`config.mk`:
```
export PLATFORM = ihp-sg13g2
export DESIGN_NAME = axi_lite_to_apb_bridge_flat
export DESIGN_NICKNAME = d
export VERILOG_FILES = /design/src/rtl/axi_lite_to_apb_bridge_if.sv /design/src/rtl/axi_lite_to_apb_bridge.sv /design/src/flat_wrapper.sv
export SDC_FILE = /design/constraint.sdc
export NUM_CORES = 1
export LEC_CHECK = 0
export BUFFER_PORTS_ARGS = -buffer_cell sg13g2_buf_2
export CORE_MARGIN = 20
export CORE_UTILIZATION = 30
export DETAILED_ROUTE_END_ITERATION = 10
export SYNTH_ARGS = -nofsm -noshare
export SYNTH_HDL_FRONTEND = slang
export SYNTH_SLANG_ARGS = --single-unit
```
`constraint.sdc`:
```
create_clock -name aclk -period 1 [get_ports aclk]
set_input_delay 0.05 -clock aclk [delete_from_list [all_inputs] [get_ports aclk]]
set_output_delay 0.05 -clock aclk [all_outputs]
set_load 0.01 [all_outputs]
```
`src/rtl/axi_lite_to_apb_bridge_if.sv`:
```
// axi_lite_to_apb_bridge_if: AXI4-Lite request/response channels plus the APB bus of the bridge.
// slave = bridge view (AXI slave, APB master); master = environment view.
interface axi_lite_to_apb_bridge_if #(
    parameter int ADDR_WIDTH = 32,
    parameter int DATA_WIDTH = 32
);
    localparam int STRB_WIDTH = DATA_WIDTH / 8;
    logic [ADDR_WIDTH-1:0] awaddr, araddr, paddr;
    logic [2:0]            awprot, arprot, pprot;
    logic                  awvalid, awready, wvalid, wready, bvalid, bready;
    logic                  arvalid, arready, rvalid, rready;
    logic [DATA_WIDTH-1:0] wdata, rdata, pwdata, prdata;
    logic [STRB_WIDTH-1:0] wstrb, pstrb;
    logic [1:0]            bresp, rresp;
    logic                  psel, penable, pwrite, pready, pslverr;
    modport slave (
        input  awaddr, awprot, awvalid, wdata, wstrb, wvalid, bready,
        input  araddr, arprot, arvalid, rready, prdata, pready, pslverr,
        output awready, wready, bresp, bvalid, arready, rdata, rresp, rvalid,
        output psel, penable, pwrite, paddr, pprot, pwdata, pstrb
    );
    modport master (
        output awaddr, awprot, awvalid, wdata, wstrb, wvalid, bready,
        output araddr, arprot, arvalid, rready, prdata, pready, pslverr,
        input  awready, wready, bresp, bvalid, arready, rdata, rresp, rvalid,
        input  psel, penable, pwrite, paddr, pprot, pwdata, pstrb
    );
endinterface

```
`src/rtl/axi_lite_to_apb_bridge.sv`:
```
// axi_lite_to_apb_bridge: single-outstanding AXI4-Lite slave to APB master bridge.
// Define APB_TIMEOUT_EN to abort APB accesses stalled for TIMEOUT_CYCLES with SLVERR.
module axi_lite_to_apb_bridge #(
    parameter int ADDR_WIDTH     = 32,
    parameter int DATA_WIDTH     = 32,
    parameter int TIMEOUT_CYCLES = 256
) (
    input logic                     aclk,
    input logic                     aresetn,
    axi_lite_to_apb_bridge_if.slave bus
);
    localparam int STRB_WIDTH = DATA_WIDTH / 8;
    localparam logic [1:0] IDLE = 2'd0, SETUP = 2'd1, ACCESS = 2'd2, RESP = 2'd3;
    logic [1:0]            r_state, r_resp;
    logic                  r_last_rd, r_write;
    logic [ADDR_WIDTH-1:0] r_paddr;
    logic [2:0]            r_pprot;
    logic [DATA_WIDTH-1:0] r_pwdata, r_rdata;
    logic [STRB_WIDTH-1:0] r_pstrb;
    logic                  w_idle, w_wr_pend, w_rd_pend, w_grant_wr, w_grant_rd, w_resp_done, w_timeout;
    assign w_idle      = r_state == IDLE;
    assign w_wr_pend   = bus.awvalid & bus.wvalid;
    assign w_rd_pend   = bus.arvalid;
    // on contention, grant the type opposite to the previous grant
    assign w_grant_wr  = w_idle & w_wr_pend & (~w_rd_pend | r_last_rd);
    assign w_grant_rd  = w_idle & w_rd_pend & (~w_wr_pend | ~r_last_rd);
    assign w_resp_done = r_write ? bus.bready : bus.rready;
`ifdef APB_TIMEOUT_EN
    localparam int CW = $clog2(TIMEOUT_CYCLES + 1);
    logic [CW-1:0] r_cnt;
    assign w_timeout = (r_state == ACCESS) && !bus.pready && (r_cnt == CW'(TIMEOUT_CYCLES - 1));
    always_ff @(posedge aclk or negedge aresetn) begin
        if (!aresetn) r_cnt <= '0;
        else if (r_state == SETUP) r_cnt <= '0;
        else if (r_state == ACCESS && !bus.pready) r_cnt <= r_cnt + 1'b1;
    end
`else
    assign w_timeout = 1'b0;
`endif
    always_ff @(posedge aclk or negedge aresetn) begin
        if (!aresetn) begin
            r_state   <= IDLE;
            r_last_rd <= 1'b1;
            r_write   <= 1'b0;
            r_paddr   <= '0;
            r_pprot   <= '0;
            r_pwdata  <= '0;
            r_pstrb   <= '0;
            r_rdata   <= '0;
            r_resp    <= '0;
        end else begin
            case (r_state)
                IDLE: if (w_grant_wr || w_grant_rd) begin
                    r_state   <= SETUP;
                    r_last_rd <= w_grant_rd;
                    r_write   <= w_grant_wr;
                    r_paddr   <= w_grant_wr ? bus.awaddr : bus.araddr;
                    r_pprot   <= w_grant_wr ? bus.awprot : bus.arprot;
                    r_pstrb   <= w_grant_wr ? bus.wstrb : '0;
                    if (w_grant_wr) r_pwdata <= bus.wdata;
                end
                SETUP: r_state <= ACCESS;
                ACCESS: if (bus.pready || w_timeout) begin
                    r_state <= RESP;
                    r_resp  <= (bus.pslverr || !bus.pready) ? 2'b10 : 2'b00;
                    if (!r_write) r_rdata <= bus.pready ? bus.prdata : '0;
                end
                default: if (w_resp_done) r_state <= IDLE;
            endcase
        end
    end
    assign bus.awready = w_grant_wr;
    assign bus.wready  = w_grant_wr;
    assign bus.arready = w_grant_rd;
    assign bus.psel    = (r_state == SETUP) || (r_state == ACCESS);
    assign bus.penable = r_state == ACCESS;
    assign bus.pwrite  = r_write;
    assign bus.paddr   = r_paddr;
    assign bus.pprot   = r_pprot;
    assign bus.pwdata  = r_pwdata;
    assign bus.pstrb   = r_pstrb;
    assign bus.bvalid  = (r_state == RESP) && r_write;
    assign bus.rvalid  = (r_state == RESP) && !r_write;
    assign bus.bresp   = r_resp;
    assign bus.rresp   = r_resp;
    assign bus.rdata   = r_rdata;
endmodule

```
`src/flat_wrapper.sv`:
```
// flat-port wrapper written by rule: the top's interface ports become plain ports
module axi_lite_to_apb_bridge_flat 
#(
    parameter int ADDR_WIDTH     = 32,
    parameter int DATA_WIDTH     = 32,
    parameter int TIMEOUT_CYCLES = 256
)
  (aclk, aresetn, bus_awaddr, bus_awprot, bus_awvalid, bus_wdata, bus_wstrb, bus_wvalid, bus_bready, bus_araddr, bus_arprot, bus_arvalid, bus_rready, bus_prdata, bus_pready, bus_pslverr, bus_awready, bus_wready, bus_bresp, bus_bvalid, bus_arready, bus_rdata, bus_rresp, bus_rvalid, bus_psel, bus_penable, bus_pwrite, bus_paddr, bus_pprot, bus_pwdata, bus_pstrb);
  axi_lite_to_apb_bridge_if #(.ADDR_WIDTH(ADDR_WIDTH), .DATA_WIDTH(DATA_WIDTH)) bus_i ();
  input logic aclk;
  input logic aresetn;
  input wire logic [$bits(bus_i.awaddr)-1:0] bus_awaddr;
  input wire logic [$bits(bus_i.awprot)-1:0] bus_awprot;
  input wire logic [$bits(bus_i.awvalid)-1:0] bus_awvalid;
  input wire logic [$bits(bus_i.wdata)-1:0] bus_wdata;
  input wire logic [$bits(bus_i.wstrb)-1:0] bus_wstrb;
  input wire logic [$bits(bus_i.wvalid)-1:0] bus_wvalid;
  input wire logic [$bits(bus_i.bready)-1:0] bus_bready;
  input wire logic [$bits(bus_i.araddr)-1:0] bus_araddr;
  input wire logic [$bits(bus_i.arprot)-1:0] bus_arprot;
  input wire logic [$bits(bus_i.arvalid)-1:0] bus_arvalid;
  input wire logic [$bits(bus_i.rready)-1:0] bus_rready;
  input wire logic [$bits(bus_i.prdata)-1:0] bus_prdata;
  input wire logic [$bits(bus_i.pready)-1:0] bus_pready;
  input wire logic [$bits(bus_i.pslverr)-1:0] bus_pslverr;
  output wire logic [$bits(bus_i.awready)-1:0] bus_awready;
  output wire logic [$bits(bus_i.wready)-1:0] bus_wready;
  output wire logic [$bits(bus_i.bresp)-1:0] bus_bresp;
  output wire logic [$bits(bus_i.bvalid)-1:0] bus_bvalid;
  output wire logic [$bits(bus_i.arready)-1:0] bus_arready;
  output wire logic [$bits(bus_i.rdata)-1:0] bus_rdata;
  output wire logic [$bits(bus_i.rresp)-1:0] bus_rresp;
  output wire logic [$bits(bus_i.rvalid)-1:0] bus_rvalid;
  output wire logic [$bits(bus_i.psel)-1:0] bus_psel;
  output wire logic [$bits(bus_i.penable)-1:0] bus_penable;
  output wire logic [$bits(bus_i.pwrite)-1:0] bus_pwrite;
  output wire logic [$bits(bus_i.paddr)-1:0] bus_paddr;
  output wire logic [$bits(bus_i.pprot)-1:0] bus_pprot;
  output wire logic [$bits(bus_i.pwdata)-1:0] bus_pwdata;
  output wire logic [$bits(bus_i.pstrb)-1:0] bus_pstrb;
  assign bus_i.awaddr = bus_awaddr;
  assign bus_i.awprot = bus_awprot;
  assign bus_i.awvalid = bus_awvalid;
  assign bus_i.wdata = bus_wdata;
  assign bus_i.wstrb = bus_wstrb;
  assign bus_i.wvalid = bus_wvalid;
  assign bus_i.bready = bus_bready;
  assign bus_i.araddr = bus_araddr;
  assign bus_i.arprot = bus_arprot;
  assign bus_i.arvalid = bus_arvalid;
  assign bus_i.rready = bus_rready;
  assign bus_i.prdata = bus_prdata;
  assign bus_i.pready = bus_pready;
  assign bus_i.pslverr = bus_pslverr;
  assign bus_awready = bus_i.awready;
  assign bus_wready = bus_i.wready;
  assign bus_bresp = bus_i.bresp;
  assign bus_bvalid = bus_i.bvalid;
  assign bus_arready = bus_i.arready;
  assign bus_rdata = bus_i.rdata;
  assign bus_rresp = bus_i.rresp;
  assign bus_rvalid = bus_i.rvalid;
  assign bus_psel = bus_i.psel;
  assign bus_penable = bus_i.penable;
  assign bus_pwrite = bus_i.pwrite;
  assign bus_paddr = bus_i.paddr;
  assign bus_pprot = bus_i.pprot;
  assign bus_pwdata = bus_i.pwdata;
  assign bus_pstrb = bus_i.pstrb;
  axi_lite_to_apb_bridge #(.ADDR_WIDTH(ADDR_WIDTH), .DATA_WIDTH(DATA_WIDTH), .TIMEOUT_CYCLES(TIMEOUT_CYCLES)) u_core (.aclk(aclk), .aresetn(aresetn), .bus(bus_i));
endmodule
```
=== Yosys cells after proc, flatten, opt, wreduce, memory -nomap -nowiden ===
Cells that the tools add are included.
W data, S select, Z words.

* Flip-flop bits (word level): 109
* Output and inout bits: 115
* Word-level logic and storage cells: 48

* Equal/unequal tests: 5
* Mux-type cells: 9
* Bitwise gates (word level): 11
* Reductions and logical operators: 14

{| class="wikitable"
|+ Operator list
! cell !! count
|-
| $mux W32 || 1
|-
| $reduce_and A3 Y1 || 3
|-
| $mux W2 || 4
|-
| $pmux W2 S3 || 1
|-
| $and A1 B1 Y1 || 5
|-
| $eq A2 B2 Y1 const B || 2
|-
| $mux W4 || 1
|-
| $ne A2 B2 Y1 const B || 2
|-
| $not A1 Y1 || 4
|-
| $reduce_and A2 Y1 || 2
|-
| $reduce_bool A4 Y1 || 1
|-
| $logic_or A1 B1 Y1 || 3
|-
| $mux W3 || 1
|-
| $eq A2 B1 Y1 const B || 1
|-
| $logic_and A1 B1 Y1 || 2
|-
| $logic_not A1 Y1 || 2
|-
| $logic_not A2 Y1 || 1
|-
| $or A1 B1 Y1 || 2
|-
| $mux W1 || 1
|}

=== Logic depth before layout (Yosys ltp) ===
* Word-level depth: 7
* Depth in mapped cells: 8
* Depth with buffers taken out: 5

=== Worst setup path after synthesis ===
OpenSTA, ideal clock, no wires.

* Path type: register to register
* Start: register u_core.r_state[1]
* End: register u_core.r_rdata[10], in the netlist u_core.bus.rdata[10]
* Setup time: 122 ps
* Data arrival time: 874 ps
* Path slack: 4 ps
* Cell stages (with the launch flop): 6
* Path buffers: 1
* Clock period less this slack: 996 ps
* Path through: dfrbpq_1 nor2b_2 nand2_2 nor2_2 buf_8 mux2_1

* Longest elaborated chain between the ends: 2

{| class="wikitable"
|+ Ends and longest elaborated chain
! element !! line !! text
|-
| from (decl) || axi_lite_to_apb_bridge.sv:14 || <nowiki>logic [1:0] r_state, r_resp;</nowiki>
|-
| from (signal assigned) || axi_lite_to_apb_bridge.sv:42 || <nowiki>r_state <= IDLE;</nowiki>
|-
| from (signal assigned) || axi_lite_to_apb_bridge.sv:54 || <nowiki>r_state <= SETUP;</nowiki>
|-
| from (signal assigned) || axi_lite_to_apb_bridge.sv:62 || <nowiki>SETUP: r_state <= ACCESS;</nowiki>
|-
| $eq A2 B2 Y1 || n/a ||
|-
| via bus_penable || flat_wrapper.sv:35 || <nowiki>output wire logic [$bits(bus_i.penable)-1:0] bus_penable;</nowiki>
|-
| $reduce_and A3 Y1 (no line) || n/a ||
|-
| to (signal assigned) || axi_lite_to_apb_bridge.sv:66 || <nowiki>if (!r_write) r_rdata <= bus.pready ? bus.prdata : '0;</nowiki>
|-
| to (decl) || axi_lite_to_apb_bridge.sv:18 || <nowiki>logic [DATA_WIDTH-1:0] r_pwdata, r_rdata;</nowiki>
|}

The timed path passes the listed nets, and every way through them passes these cells.
A chain may end at the register's enable or synchronous reset.

=== Worst setup path in the final report ===
* Start: register u_core.r_state[0]
* End: register u_core.r_rdata[17], in the netlist u_core.bus.rdata[17]

* Longest elaborated chain between the ends: 2

{| class="wikitable"
|+ Ends and longest elaborated chain
! element !! line !! text
|-
| $eq A2 B2 Y1 || axi_lite_to_apb_bridge.sv:52 || <nowiki>case (r_state)</nowiki>
|-
| $reduce_and A3 Y1 (no line) || n/a ||
|}

No other way between the ends.

==> metrics.txt <==
CTS tree built; port bufs 259; reg2reg end u_core.bus.rdata[17]; crit start category flip-flop; first-pass GRT wire length 39790 um; final setup violation count 81; Required @ worst endpoint 1.18 ns; first-pass detailed-route iteration total 4; GP Congestion 0.6185; CP arrival 1.30 ns; post-route setup slack -0.1170 ns; # fillers 1275; DP HPWL 18760 um; Total Wirelength 28230 um; total gr overflow 0; Die Wd 204.4 um; Core ar. 26060 sq um; HP Class in2async; die area 41780 sq um; Clk pwr share 18.9%; worst-case reg-to-reg path depth 9; Worst Max-Slew Pin Slew 0.2113 ns; sequential fraction of the synthesis area 65.26%; fin nets 997; vias in the first global route 4916; antenna viol nets, final 0; Fmax achieved 0.8953 GHz; number of H-tree levels 4; synth top area cells dfrbpq_1 65%, mux2_1 15%, a22oi_1 5.2%; DRC errors left 0; switching share of power 23.49%; initial core utilization 31.11%; post-synth cell types 23; endpoints failing hold 0; RSZ-0062 raised after global routing yes; max-slew violations 0; Setup CP Type reg2reg; logic gate share of total power 31.9%; clock root buffer master buf_8; CTS Sinks 108; Int Pwr 14670 uW; Yosys reg bits 108; Bufs on Longest Clock Path 2; Layout area overhead 84.72%; Clk Latency, worst-skew pair 0.30 ns; IO Count 262; Mean Syn Cell Area 23.30 sq um; DRT iter0 DRCs 237; GR Util All Layers 8.758%; VDD IR max 8.250 mV; placed instance area 10940 sq um; worst-path maximum fanout 8; max_cap viols 0; layout cell share with drive strength beyond 1 41.78%; max-fanout violation count 1; P_sw 4505 uW; Synth top area share 65.26%; Syn Inst Count 348; CTS clk-pin slew, worst paths 0.03 ns; Slew Limit Headroom 91.57%; Yosys top cell by area dfrbpq_1; clock skew 0.003368 ns; reg-to-reg slack, setup -0.12 ns; drt wl/cell 33.13 um; outcome finished, violations left; Leak 0.8729 uW; Post-Syn Area 8109 sq um; crit path time final 1.117 ns; fin crit share 111.7%; vias per cell 5.457; # Taps 0; detailed-route via count 4649; Num CTS Buffers 17; most common cell after layout, fill and taps aside buf_2; final core occ 57.47%; Die H 204.4 um; CP endpoint kind flip-flop; ANT cells 0; R2R Path Start u_core.r_state[0]; largest net degree at the start of global routing 17; sequential fraction of design power 49.2%; most frequent cells in the layout 276 x buf_2, 141 x dlygate4sd3_1, 105 x dfrbpq_1, 67 x mux2_1, 45 x inv_1; Rows 42; failing checks max-fanout violations, negative setup slack; pwr/cell area 1280 nW/um^2; Yosys Warn Count 1; finished layout cell area 14980 sq um; initial antenna violation count 0
-- power by group through the flow --
stage               logic, uW  clock network (uW)  registers (uW)
global route             6560                3860            9580
finish                   6110                3630            9440
global placement         4820                   0            9390
CTS                      5630                3700            9400
detailed placement       4910                   0            9430
floorplan                1860                   0            9710
-- Yosys cell counts, drive strengths merged --
library cell	number
xor2	1
nand3	2
buf	25
o21ai	26
tielo	1
a22oi	39
a21oi	13
nand3b	1
a21o	1
nor2	2
mux2	67
inv	42
and3	1
nor2b	3
dfrbpq	108
nand2	13
and2	3
-- critical path: stages, from the launching register on --
cell	delay, ns
dfrbpq_2	0.19
buf_1	0.08
buf_8	0.08
buf_8	0.07
nor2b_2	0.06
nand2_2	0.06
nor2_2	0.10
buf_8	0.12
buf_16	0.08
mux2_1	0.16
-- through the flow --
step / setup WS [ns] / std cells / total power, uW / TNS, ns / hold WS (ns)
5_1_grt: -0.1783 / 852 / 20000 / -11.06 / 0.01190
4_1_cts: -0.1354 / 843 / 18720 / -2.022 / -0.008335
3_3_place_gp: -0.002186 / 650 / 14210 / -0.01010 / 0.2249
6_report: -0.1170 / 852 / 19180 / -6.210 / 0.02691
3_5_place_dp: -0.02745 / 650 / 14340 / -0.3638 / 0.2259
2_1_floorplan: 0.004116 / 349 / 11570 / 0 / 0.1470
-- metal layers --
layer | vias up | share of wire (%) | global-route usage, % | wire [um]
Metal2 | 2212 | 55 | 22.96 | 15590
Metal4 | 2 | 4.1 | 0.5916 | 1155
Metal3 | 142 | 41 | 12.72 | 11470
Metal1 | 2293 | - | - | -
Metal5 | - | 0.028 | 0 | 8
-- how the worst max path moves through the flow --
stage | startpoint | to | cells after the start | slack [ns]
floorplan | u_core.r_state[1] | u_core.bus.rdata[10] | 5 | 0.004
global placement | u_core.r_state[0] | u_core.bus.rdata[15] | 7 | -0.002
detailed placement | u_core.r_state[0] | u_core.bus.rdata[13] | 7 | -0.03
CTS | u_core.r_state[1] | bus_arready | 7 | -0.14
global route | u_core.r_state[0] | u_core.bus.rdata[29] | 9 | -0.18
finish | u_core.r_state[0] | u_core.bus.rdata[17] | 9 | -0.12
-- area by class of cell --
class                   instances  area (sq um)  share of cell area, %
repair buffers                507          6376                  42.57
flip-flops and latches        108          5296                  35.36
multi-input cells             172          2279                  15.21
clock buffers                  17         749.3                  5.003
inverters                      42         241.3                  1.611
clock inverters                 4         21.77                 0.1454
tie cells                       2         14.52                0.09691
-- state kept, by name (all words and copies together) (netlist names) --
name               flops
u_core.bus.pstrb       4
u_core.bus.pwrite      1
u_core.bus.bresp       1
u_core.bus.pwdata     32
u_core.r_state         2
u_core.bus.paddr      32
u_core.bus.rdata      32
u_core.r_last_rd       1
u_core.bus.pprot       3
-- logic make-up after synthesis --
family / count (synthesis) / share of synthesized area (%)
other: 1 / 0.08952
DFF: 108 / 65.26
xor gates and xnor gates: 1 / 0.1790
and+or+nand+nor: 25 / 2.730
muxes: 67 / 14.99
buffers and inverters: 67 / 7.005
AOI/OAI and AO/OA: 79 / 9.740
-- what timing repair did --
action,CTS,global route
hold buffers,141,0
setup buffers,31,12
setup endpoints to repair,55,108
cloned,0,0
resized for setup,40,43
pin swaps,6,19
hold endpoints to repair,106,0
(Power assumes the default switching activity.)
